[config.mk]
export PLATFORM = ihp-sg13g2
export DESIGN_NAME = assoc_cache_controller
export DESIGN_NICKNAME = d
export VERILOG_FILES = /design/src/rtl/assoc_cache_controller.sv
export SDC_FILE = /design/constraint.sdc
export NUM_CORES = 1
export LEC_CHECK = 0
export BUFFER_PORTS_ARGS = -buffer_cell sg13g2_buf_2
export CORE_UTILIZATION = 45
export DETAILED_ROUTE_END_ITERATION = 8
export GPL_TIMING_DRIVEN = 0
export PLACE_DENSITY = 0.62
export SLEW_MARGIN = 5
export SYNTH_ARGS = -nofsm -noshare
export SYNTH_HDL_FRONTEND = slang
export SYNTH_SLANG_ARGS = --single-unit
[constraint.sdc]
create_clock -name clk -period 6 [get_ports clk]
set_clock_uncertainty 0.15 [all_clocks]
set_input_delay 0.6 -clock clk [delete_from_list [all_inputs] [get_ports clk]]
set_output_delay 0.6 -clock clk [all_outputs]
set_load 0.005 [all_outputs]
[src/rtl/assoc_cache_controller.sv]
// N-way set-associative write-back / write-allocate cache controller.
// Ports: clk, reset; cpu_* load/store side; mem_* ready/valid memory side.
module assoc_cache_controller #(
  parameter int ADDR_W = 32,
  parameter int DATA_W = 32,
  parameter int SETS   = 4,
  parameter int WAYS   = 2
) (
  input  logic              clk,
  input  logic              reset,
  input  logic [ADDR_W-1:0] cpu_address,
  input  logic [DATA_W-1:0] cpu_data_in,
  input  logic              cpu_read,
  input  logic              cpu_write,
  output logic [DATA_W-1:0] cpu_data_out,
  output logic              cpu_ready,
  output logic              cache_hit,
  output logic [ADDR_W-1:0] mem_address,
  output logic [DATA_W-1:0] mem_data_out,
  input  logic [DATA_W-1:0] mem_data_in,
  output logic              mem_read,
  output logic              mem_write,
  input  logic              mem_ready
);

  localparam int OFF_W = $clog2(DATA_W / 8);
  localparam int IDX_W = $clog2(SETS);
  localparam int TAG_W = ADDR_W - IDX_W - OFF_W;
  localparam int WAY_W = (WAYS > 1) ? $clog2(WAYS) : 1;
  localparam logic [ADDR_W-1:0] LINE_MASK =
    ~ADDR_W'((64'd1 << OFF_W) - 64'd1);

  typedef enum logic [1:0] {
    S_IDLE,
    S_WB,
    S_FILL,
    S_DONE
  } state_t;

  state_t state, state_nx;

  logic [TAG_W-1:0]  tag_mem  [SETS][WAYS];
  logic [DATA_W-1:0] data_mem [SETS][WAYS];
  logic [WAYS-1:0]   valid_q  [SETS];
  logic [WAYS-1:0]   dirty_q  [SETS];
  logic [WAY_W-1:0]  rr_q     [SETS];

  logic [ADDR_W-1:0] req_addr;
  logic [DATA_W-1:0] req_data;
  logic              req_wr;
  logic [WAY_W-1:0]  vict_q;
  logic [DATA_W-1:0] rd_q;
  logic              hit_q;

  logic              req_any;
  logic [IDX_W-1:0]  idx;
  logic [TAG_W-1:0]  tag;
  logic              hit_any;
  logic [WAY_W-1:0]  hit_way;
  logic              inv_any;
  logic [WAY_W-1:0]  inv_way;
  logic [WAY_W-1:0]  vict_sel;
  logic              vict_dirty;

  function automatic logic [ADDR_W-1:0] line_addr(
    input logic [TAG_W-1:0] t,
    input logic [IDX_W-1:0] i
  );
    logic [ADDR_W-1:0] a;
    a = '0;
    a[ADDR_W-1 -: TAG_W] = t;
    a[OFF_W +: IDX_W] = i;
    return a;
  endfunction

  assign req_any = cpu_read | cpu_write;

  // In IDLE the lookup uses the live request; afterwards the latched one.
  assign idx = (state == S_IDLE) ? cpu_address[OFF_W +: IDX_W]
                                 : req_addr[OFF_W +: IDX_W];
  assign tag = (state == S_IDLE) ? cpu_address[ADDR_W-1 -: TAG_W]
                                 : req_addr[ADDR_W-1 -: TAG_W];

  // Scanning downward leaves the lowest-index invalid way selected.
  always_comb begin
    hit_any = 1'b0;
    hit_way = '0;
    inv_any = 1'b0;
    inv_way = '0;
    for (int w = WAYS - 1; w >= 0; w--) begin
      if (valid_q[idx][w] && tag_mem[idx][w] == tag) begin
        hit_any = 1'b1;
        hit_way = WAY_W'(w);
      end
      if (!valid_q[idx][w]) begin
        inv_any = 1'b1;
        inv_way = WAY_W'(w);
      end
    end
  end

  assign vict_sel   = inv_any ? inv_way : rr_q[idx];
  assign vict_dirty = valid_q[idx][vict_sel] & dirty_q[idx][vict_sel];

  always_ff @(posedge clk) begin
    if (reset) begin
      state <= S_IDLE;
    end else begin
      state <= state_nx;
    end
  end

  always_comb begin
    state_nx     = state;
    mem_read     = 1'b0;
    mem_write    = 1'b0;
    mem_address  = '0;
    mem_data_out = '0;
    cpu_ready    = 1'b0;
    unique case (state)
      S_IDLE: begin
        if (req_any) begin
          if (hit_any)         state_nx = S_DONE;
          else if (vict_dirty) state_nx = S_WB;
          else                 state_nx = S_FILL;
        end
      end
      S_WB: begin
        mem_write    = 1'b1;
        mem_address  = line_addr(tag_mem[idx][vict_q], idx);
        mem_data_out = data_mem[idx][vict_q];
        if (mem_ready) state_nx = S_FILL;
      end
      S_FILL: begin
        mem_read    = 1'b1;
        mem_address = req_addr & LINE_MASK;
        if (mem_ready) state_nx = S_DONE;
      end
      S_DONE: begin
        cpu_ready = 1'b1;
        state_nx  = S_IDLE;
      end
      default: state_nx = S_IDLE;
    endcase
  end

  always_ff @(posedge clk) begin
    if (reset) begin
      for (int s = 0; s < SETS; s++) begin
        valid_q[s] <= '0;
        dirty_q[s] <= '0;
        rr_q[s]    <= '0;
      end
      req_addr <= '0;
      req_data <= '0;
      req_wr   <= 1'b0;
      vict_q   <= '0;
      rd_q     <= '0;
      hit_q    <= 1'b0;
    end else begin
      unique case (state)
        S_IDLE: begin
          if (req_any) begin
            req_addr <= cpu_address;
            req_data <= cpu_data_in;
            req_wr   <= cpu_write;
            hit_q    <= hit_any;
            if (hit_any) begin
              if (cpu_write) begin
                data_mem[idx][hit_way] <= cpu_data_in;
                dirty_q[idx][hit_way]  <= 1'b1;
              end else begin
                rd_q <= data_mem[idx][hit_way];
              end
            end else begin
              vict_q <= vict_sel;
              // Pointer only moves past a way that held a valid line.
              if (!inv_any) begin
                rr_q[idx] <= (WAYS > 1) ? rr_q[idx] + 1'b1 : '0;
              end
            end
          end
        end
        S_FILL: begin
          if (mem_ready) begin
            tag_mem[idx][vict_q] <= tag;
            valid_q[idx][vict_q] <= 1'b1;
            dirty_q[idx][vict_q] <= req_wr;
            if (req_wr) begin
              data_mem[idx][vict_q] <= req_data;
            end else begin
              data_mem[idx][vict_q] <= mem_data_in;
              rd_q <= mem_data_in;
            end
          end
        end
        default: ;
      endcase
    end
  end

  assign cpu_data_out = rd_q;
  assign cache_hit    = hit_q;

endmodule

==> Word level (Yosys, flattened, before mapping) <==
Memories as Yosys holds them, arrays and structs flattened.
Cells that the tools add are included.
Widths: inputs -> output; s select.
{ "totals": {"latch_bits": 0, "word_cells": 401, "memories": 5, "rom_bits": 0, "input_bits": 101, "out_inout_bits": 100, "ramBits": 500, "reg_bits": 101} }
{ "memory_table": {"columns": ["name", "words", "word_bits", "rd", "rd_ports_with_merged_regs", "write_ports", "line", "source"], "rows": [
  ["data_mem", 4, 64, 1, 0, 1, "43", "logic [DATA_W-1:0] data_mem [SETS][WAYS];"],
  ["tag_mem", 4, 56, 1, 0, 1, "42", "logic [TAG_W-1:0] tag_mem [SETS][WAYS];"],
  ["dirty_q", 4, 2, 1, 0, 4, "45", "logic [WAYS-1:0] dirty_q [SETS];"],
  ["valid_q", 4, 2, 1, 0, 4, "44", "logic [WAYS-1:0] valid_q [SETS];"],
  ["rr_q", 4, 1, 1, 0, 4, "46", "logic [WAY_W-1:0] rr_q [SETS];"]
]} }
{ "classes": {"n_mul": 0, "magnitude_cmp": 9, "shift": 0, "reduce_logical": 15, "n_addsub": 1, "bitwise": 135, "n_mux": 218, "div": 0, "n_eq_ne": 11} }
{ "ops": {"columns": ["cell", "count"], "rows": [
  ["$mux 32", 14],
  ["$mux 64", 3],
  ["$mux 1", 172],
  ["$mux 28", 5],
  ["$or 1x1->1", 131],
  ["$pmux 32 s2", 2],
  ["$demux 32 s1", 2],
  ["$eq 28x28->1", 2],
  ["$mux 56", 1],
  ["$mux 2", 15],
  ["$demux 28 s1", 1],
  ["$ne 2x2->1 const B", 6],
  ["$pmux 2 s4", 1],
  ["$logic_and 1x1->1", 6],
  ["$lt 1x2->1 const B", 3],
  ["$reduce_and 3->1", 2],
  ["$reduce_and 6->1", 1],
  ["$eq 2x2->1 const B", 2],
  ["$ge 2x2->1 const B", 2],
  ["$lt 2x1->1 const B", 2],
  ["$not 1->2", 2],
  ["$reduce_or 2->1", 2],
  ["$demux 1 s1", 2],
  ["$eq 2x1->1 const B", 1],
  ["8 further kinds", 9]
]} }

==> Longest topological paths before layout <==
Gate-level depths: netlist of the first run.
An unclocked memory read counts as a cell.
{ "depth": {"depth_word": 15, "ltp_mapped": 19, "depth_no_buf": 10} }

==> Worst setup path after synthesis of the first run <==
Ideal clock, no wire load.
{ "synth_path": {"path_type": "input to register", "startpoint": "input port cpu_address[2]", "endpoint": "register rd_q[10] (netlist: cpu_data_out[10])", "slack_ns": 3.267, "n_path_buf": 8, "setup_ns": 0.138, "required_ns": 5.712, "path_stages": 18, "t_arrival_ns": 2.445, "path_cell_list": "buf_2 nor4_1 a21o_1 buf_2 buf_8 buf_8 a22oi_1 buf_2 and3_1 nor4_1 nand4_1 nor4_2 buf_4 nand2b_1 buf_4 buf_2 a21oi_1 a221oi_1"} }
{ "synth_between": {"elab_chain_cells": 14, "elab_cells_between_ends": 21, "classes_between": "eq/ne (3); mux (11); bitwise (1); reduce/logical (3); memory (3)"} }
{ "synth_lines": {"columns": ["item", "line", "source"], "rows": [
  ["from (decl)", "11", "input logic [ADDR_W-1:0] cpu_address,"],
  ["$mux 2 (*)", "79", "assign idx = (state == S_IDLE) ? cpu_address[OFF_W +: IDX_W]"],
  ["$mem_v2 4x56", null, null],
  ["$eq 28x28->1", "91", "if (valid_q[idx][w] && tag_mem[idx][w] == tag) begin"],
  ["$logic_and 1x1->1", "91", null],
  ["$mux 1 (2 in series)", "91", null],
  ["$not 1->2 (not written as such)", "173", "rd_q <= data_mem[idx][hit_way];"],
  ["$mux 32 (not written as such) (3 in series)", "173", null],
  ["$mux 32", "169", "if (cpu_write) begin"],
  ["$mux 32", "168", "if (hit_any) begin"],
  ["$mux 32", "163", "if (req_any) begin"],
  ["$pmux 32 s2", "161", "unique case (state)"],
  ["to (signal assigned)", "173", null],
  ["to (signal assigned)", "193", "rd_q <= mem_data_in;"],
  ["to (decl)", "52", "logic [DATA_W-1:0] rd_q;"]
]} }
Mark *: on every way between the ends. The rest lies on a longest branch, timed or not. The select of a mux whose other input is x is not followed.
A chain may end at the register's enable or synchronous reset.

==> Worst setup path in the final report of the first run <==
{ "layout_path": {"startpoint": "register state[0]", "endpoint": "register rd_q[10] (netlist: cpu_data_out[10])"} }
{ "layout_between": {"elab_chain_cells": 15, "elab_cells_between_ends": 29, "classes_between": "eq/ne (8); mux (12); bitwise (1); reduce/logical (5); memory (3)"} }
{ "layout_lines": {"columns": ["item", "line", "source"], "rows": [
  ["from (decl)", "40", "state_t state, state_nx;"],
  ["from (signal assigned)", "109", "state <= state_nx;"],
  ["$logic_not 2->1", "79, 81, 161", null],
  ["$mux 2", "79", null],
  ["$mem_v2 4x56", null, null],
  ["$eq 28x28->1", "91", null],
  ["$logic_and 1x1->1", "91", null],
  ["$mux 1 (2 in series)", "91", null],
  ["$not 1->2 (not written as such)", "173", null],
  ["$mux 32 (not written as such) (3 in series)", "173", null],
  ["$mux 32", "169", null],
  ["$mux 32", "168", null],
  ["$mux 32", "163", null],
  ["$pmux 32 s2", "161", null]
]} }
Parallel ways exist; a longest one is shown, timed or not. The select of a mux whose other input is x is not followed.

==> results of run 1 <==
==> stage by stage <==
stage	cell area [um2]	power, mW
2_1_floorplan	60850	8.030
4_1_cts	68730	12.55
3_3_place_gp	62600	8.802
5_1_grt	68730	12.96
3_5_place_dp	64320	8.983
6_report	68730	12.64
==> routing by layer <==
| layer | global-route usage [%] | part of all wire (%) | vias up |
|---|---|---|---|
| Metal1 | - | - | 12880 |
| Metal2 | 31.63 | 44 | 13050 |
| Metal3 | 26.40 | 49 | 1213 |
| Metal4 | 1.187 | 6.3 | 95 |
| Metal5 | 0.6127 | 1.4 | - |
==> final cells by class <==
cell class | count | share of cell area (%)
timing repair buffer | 430 | 5.050
clock buffer | 97 | 6.401
clock inverter | 1 | 0.007919
buffer | 333 | 5.850
multi-input combinational | 2023 | 33.27
tie | 601 | 6.346
antenna | 1 | 0.007919
sequential | 599 | 42.69
inverter | 47 | 0.3722
==> cells in the final DEF (no fill, tap or decap), types with 41 or more instances in the layout <==
cell type and count:
tiehi 599, nor2b_1 41, buf_16 123, o21ai_1 107, buf_2 221, nand3_1 44, inv_1 48, a22oi_1 254
dfrbpq_1 599, a21oi_1 406, mux2_1 460, buf_1 471, nor3_1 41, and2_1 46, nand2_1 321, nor2_1 108
==> kinds of logic after synthesis <==
| family | Yosys count | share of synthesized area (%) |
|---|---|---|
| AOI/OAI and AO/OA | 840 | 14.87 |
| and+or+nand+nor | 723 | 10.82 |
| DFF | 599 | 51.94 |
| muxes | 460 | 14.77 |
| buffers and inverters | 380 | 7.570 |
| other | 2 | 0.02569 |
==> path summary, 6_finish.rpt <==
kind | start | endpoint | slack, ps | depth (start not counted)
min reg2reg | tag_mem[2][53] | tag_mem[2][53] | 140 | 2
max | state[0] | cpu_data_out[10] | 1240 | 23
max reg2reg | state[0] | cpu_data_out[10] | 1240 | 23
min | tag_mem[2][53] | tag_mem[2][53] | 140 | 2
==> critical path, stage by stage (launching register included) <==
cell and delay, ps:
dfrbpq_1 180, buf_8 70, buf_1 140, or2_1 140
buf_4 90, mux2_1 140, buf_4 100, buf_8 90
buf_1 400, buf_8 190, buf_1 320, a22oi_1 240
and3_1 150, nor4_1 330, nand4_1 260, nor4_2 180
buf_4 170, buf_1 260, nand2b_1 140, buf_4 110
buf_2 120, buf_1 230, a21oi_1 230, a221oi_1 170
==> registers in the layout, summed over array words and instances, names as in the netlist <==
register      count
data_mem        256
tag_mem         224
cpu_data_out     32
req_data         32
req_addr         30
dirty_q           8
valid_q           8
rr_q              4
state             2
cache_hit         1
req_wr            1
vict_q            1
==> report_power, final <==
| part | switching [mW] | total [mW] | internal (mW) |
|---|---|---|---|
| Combinational | 1.38 | 2.25 | 0.868 |
| Sequential | 0.274 | 6.77 | 6.50 |
| Clock | 1.27 | 3.62 | 2.35 |
==> impl_metrics.json, run 1 <==
{
  "status": "finished with violations",
  "violations": "max-fanout violations",
  "synth.distinct_cells": 33,
  "seq_area_mm2": 0.02934,
  "synth_area_leader_cell": "dfrbpq_1",
  "coreArea_mm2": 0.1244,
  "routedWlPerCell_um": 43.06,
  "die_y_um": 389.4,
  "clockBufferDepth": 3,
  "cellLeakagePower_nw": 3888,
  "hold_ws_ps": 137.7,
  "synth_seq_cells": 599,
  "rsz0062_at_grt": "false",
  "grt_max_degree": 17,
  "relSlewSlack_pct": 76.26,
  "tap-cell-count": 0,
  "clkTransAtPathRegs_ps": 30,
  "multi_input_area_mm2": 0.02287,
  "grt_use_total_pct": 14.86,
  "hold_viol_final": 0,
  "metal2_length_um": 77770,
  "crit_path_end_kind": "register",
  "die_w_um": 389.4,
  "detail-route-antenna-nets": 0,
  "antenna_found_initial": 2,
  "nFillCells": 6787,
  "detailedPlace.worstSlack_ps": 1137,
  "finalCriticalPeriod_ps": 4764,
  "ys_seq_area_share_pct": 51.94,
  "numCtsBuffers": 92,
  "row_count": 93,
  "wl_metal3_um": 86560,
  "cts_hold_buf": 0,
  "path_max_fanout": 8,
  "critPathArrivalTime_ps": 4810,
  "dieArea_mm2": 0.1516,
  "final_cells": 4132,
  "peakVddDrop_mv": 6.807,
  "cts_tree": "done",
  "netlist_area_mm2": 0.05650,
  "netlist_top_cells_area": "dfrbpq_1 (52%), mux2_1 (15%), a21oi_1 (6.5%)",
  "postSynthAreaPerCell_um2": 18.81,
  "nets": 4228,
  "cts_sinks": 599,
  "cts-root-buf": "buf_16",
  "grt_pass1_wl_um": 244100,
  "synth_cells": 3004,
  "synth_common_cells": "dfrbpq_1 (599), mux2_1 (460), a21oi_1 (406), nand2_1 (321), a22oi_1 (254)",
  "cp_data_required_time_ps": 6040,
  "port_buffers": 193,
  "ys_warn_count": 1,
  "grt_pass1_vias": 27260,
  "clk_latency_ps": 350,
  "fin_ws_ps": 1236,
  "firstDrtPassIters": 5,
  "yosysTopAreaCellShare_pct": 51.94,
  "yosysMostFrequentCell": "dfrbpq_1",
  "area_growth_pct": 21.64,
  "tns_ps": 0,
  "synth-main-ff-cell": "dfrbpq_1",
  "path_class": "register to register",
  "tightestPinTransition_ps": 595.3,
  "gp_congestion": 0.5296,
  "p_per_area_mw_per_mm2": 183.9,
  "dp_hpwl_um": 144100,
  "ctsResizeCount": 0,
  "finalMaxSlewViolations": 0,
  "vias_per_cell": 6.591,
  "wl_metal4_um": 11210,
  "pin_count": 201,
  "drive_gt1_share_pct": 9.707,
  "final_util_pct": 55.27,
  "drv_cap": 0,
  "cts_setup_buffers": 0,
  "drv_fanout": 2,
  "fmax_mhz": 209.9,
  "drc": 0,
  "setup_viol": 0,
  "initialDrtViolationCount": 2207,
  "dp_cells": 4033,
  "min_path_type": "register to register",
  "vias": 27240,
  "timing.final.crit_share_pct": 79.40,
  "initial_utilization_pct": 45.44,
  "htree_levels": 4,
  "overflow": 0,
  "worst_setup_path_start_kind": "register",
  "wirelength_um": 177900
}
Power figures use the tool's default switching activity.
==> inputs of run 2 (changes only) <==
clock period = 4.9 ns   (was 6 ns; I/O delays follow)
==> run 2 against run 1 <==
  * The flow still finishes with violations (max-fanout violations)
  * Utilization is essentially flat
  * Register-to-register slack got worse by 920 ps
  * Global-route usage unchanged
  * Critical path type unchanged
  * Largest cell class unchanged
  * Die area unchanged
  * Clock power grew 23%
  * Hold slack improved by 0.71 ps
==> impl_metrics.json, run 2 (synthesis gave the netlist of run 1 again) <==
{
  "violations": "max-fanout violations",
  "r2r_start": "state[0]",
  "area_growth_pct": 21.65,
  "reg2reg_to": "cpu_data_out[10]",
  "detail-route-antenna-nets": 0,
  "vias": 27300,
  "dp_hpwl_um": 144100,
  "nFillCells": 6787,
  "port_buffers": 193,
  "dieArea_mm2": 0.1516,
  "min_path_type": "register to register",
  "cts-root-buf": "buf_16",
  "status": "finished with violations",
  "initial_utilization_pct": 45.44,
  "initialDrtViolationCount": 2199,
  "setup_viol": 0,
  "fmax_mhz": 217.9,
  "nets": 4228,
  "finalInstanceArea_mm2": 0.06873,
  "hold_viol_final": 0,
  "critPathArrivalTime_ps": 4630,
  "tns_ps": 0,
  "vias_per_cell": 6.607,
  "drv_fanout": 2,
  "timing.final.crit_share_pct": 93.64,
  "coreArea_mm2": 0.1244,
  "largest_reg_flops": 256,
  "die_y_um": 389.4,
  "p_per_area_mw_per_mm2": 225.1,
  "reg_top3": "data_mem (256), tag_mem (224)",
  "row_count": 93,
  "antenna_found_initial": 2,
  "seq_area_mm2": 0.02934,
  "drv_cap": 0,
  "grt_pass1_vias": 27260,
  "wirelength_um": 177900,
  "cts_setup_buffers": 0,
  "path_class": "register to register",
  "htree_levels": 4,
  "rsz0062_at_grt": "false",
  "peakVddDrop_mv": 8.284,
  "tap-cell-count": 0,
  "gp_congestion": 0.5296,
  "cp_data_required_time_ps": 4940,
  "cts_sinks": 599,
  "grt_pass1_wl_um": 244100,
  "ff2ff_path_depth": 23,
  "firstDrtPassIters": 5,
  "cts_tree": "done",
  "path_max_fanout": 8,
  "numCtsBuffers": 92,
  "pin_count": 201,
  "relSlewSlack_pct": 76.96,
  "drc": 0,
  "cellLeakagePower_nw": 3888,
  "dpl_cell_area_mm2": 0.06432,
  "largest_register": "data_mem",
  "grt_max_degree": 17,
  "worst_setup_path_start_kind": "register",
  "drive_gt1_share_pct": 9.731,
  "tightestPinTransition_ps": 577.7,
  "clk_latency_ps": 350,
  "critical_path.endpoint": "cpu_data_out[10]",
  "finalMaxSlewViolations": 0,
  "clkTransAtPathRegs_ps": 30,
  "crit_path_end_kind": "register",
  "mostFrequentLayoutCells": "dfrbpq_1 (599), tiehi (599), buf_1 (470)",
  "multi_input_area_mm2": 0.02287,
  "clockBufferDepth": 3,
  "routedWlPerCell_um": 43.06,
  "overflow": 0,
  "crit_start": "state[0]",
  "die_w_um": 389.4,
  "finalCriticalPeriod_ps": 4588,
  "final_cells": 4132,
  "dp_cells": 4033,
  "grt_use_total_pct": 14.86,
  "setup.reg_to_reg.worst_slack_ps": 310
}
[run 2: area by class of cell]
cell class / instances / area share, %
antenna: 1 / 0.007919
multi-input combinational: 2023 / 33.27
clock buffer: 97 / 6.401
inverter: 47 / 0.3722
sequential: 599 / 42.69
clock inverter: 1 / 0.007919
timing repair buffer: 430 / 5.052
tie: 601 / 6.346
buffer: 333 / 5.850
[run 2: report_power, final]
part,internal [mW],total (mW),switching (mW)
clock,2.88,4.44,1.56
sequential,7.95,8.29,0.335
combinational,1.06,2.75,1.68
total,11.9,15.5,3.58
[run 2: metal layers]
layer	GRT usage [%]	routed length (um)
Metal2	31.63	77620
Metal4	1.187	11330
Metal5	0.6127	2598
Metal3	26.40	86370
[run 2: worst min-delay path by stage]
stage,start,end,depth (start not counted)
floorplan,tag_mem[0][39],tag_mem[0][39],2
detailed placement,tag_mem[2][36],tag_mem[2][36],2
global placement,tag_mem[2][29],tag_mem[2][29],2
global route,cpu_address[7],req_addr[7],3
finish,tag_mem[3][53],tag_mem[3][53],2
CTS,cpu_address[14],req_addr[14],3
[run 2: critical path, cell delays in order, from the launching register on]
cell,delay (ps)
dfrbpq_1,180
buf_8,70
buf_1,150
or2_1,120
buf_4,110
buf_16,80
buf_1,210
mux2_1,230
buf_8,110
buf_8,100
buf_1,260
a22oi_1,220
a21oi_1,250
nor4_1,220
nand4_1,290
nor4_2,220
buf_4,170
buf_1,260
nand2b_1,140
buf_4,110
buf_2,120
buf_1,230
a21oi_1,230
a221oi_1,170
[run 2: what timing repair did]
item	in CTS	in global routing
setup endpoints to repair	0	9
gates resized for setup	0	1
hold buffers	0	0
[run 2: through the flow]
stage | setup WS [ps] | hold slack [ps] | util [%] | total power [mW]
after detailed placement | 146.5 | 127.8 | 51.72 | 11.00
after CTS | 189.3 | 88.55 | 55.26 | 15.37
final | 311.7 | 138.4 | 55.27 | 15.47
after global routing | 14.67 | 85.76 | 55.27 | 15.87
after global placement | 1159 | 123.1 | 50.34 | 10.78
after floorplan | 2277 | 113.0 | - | 9.832
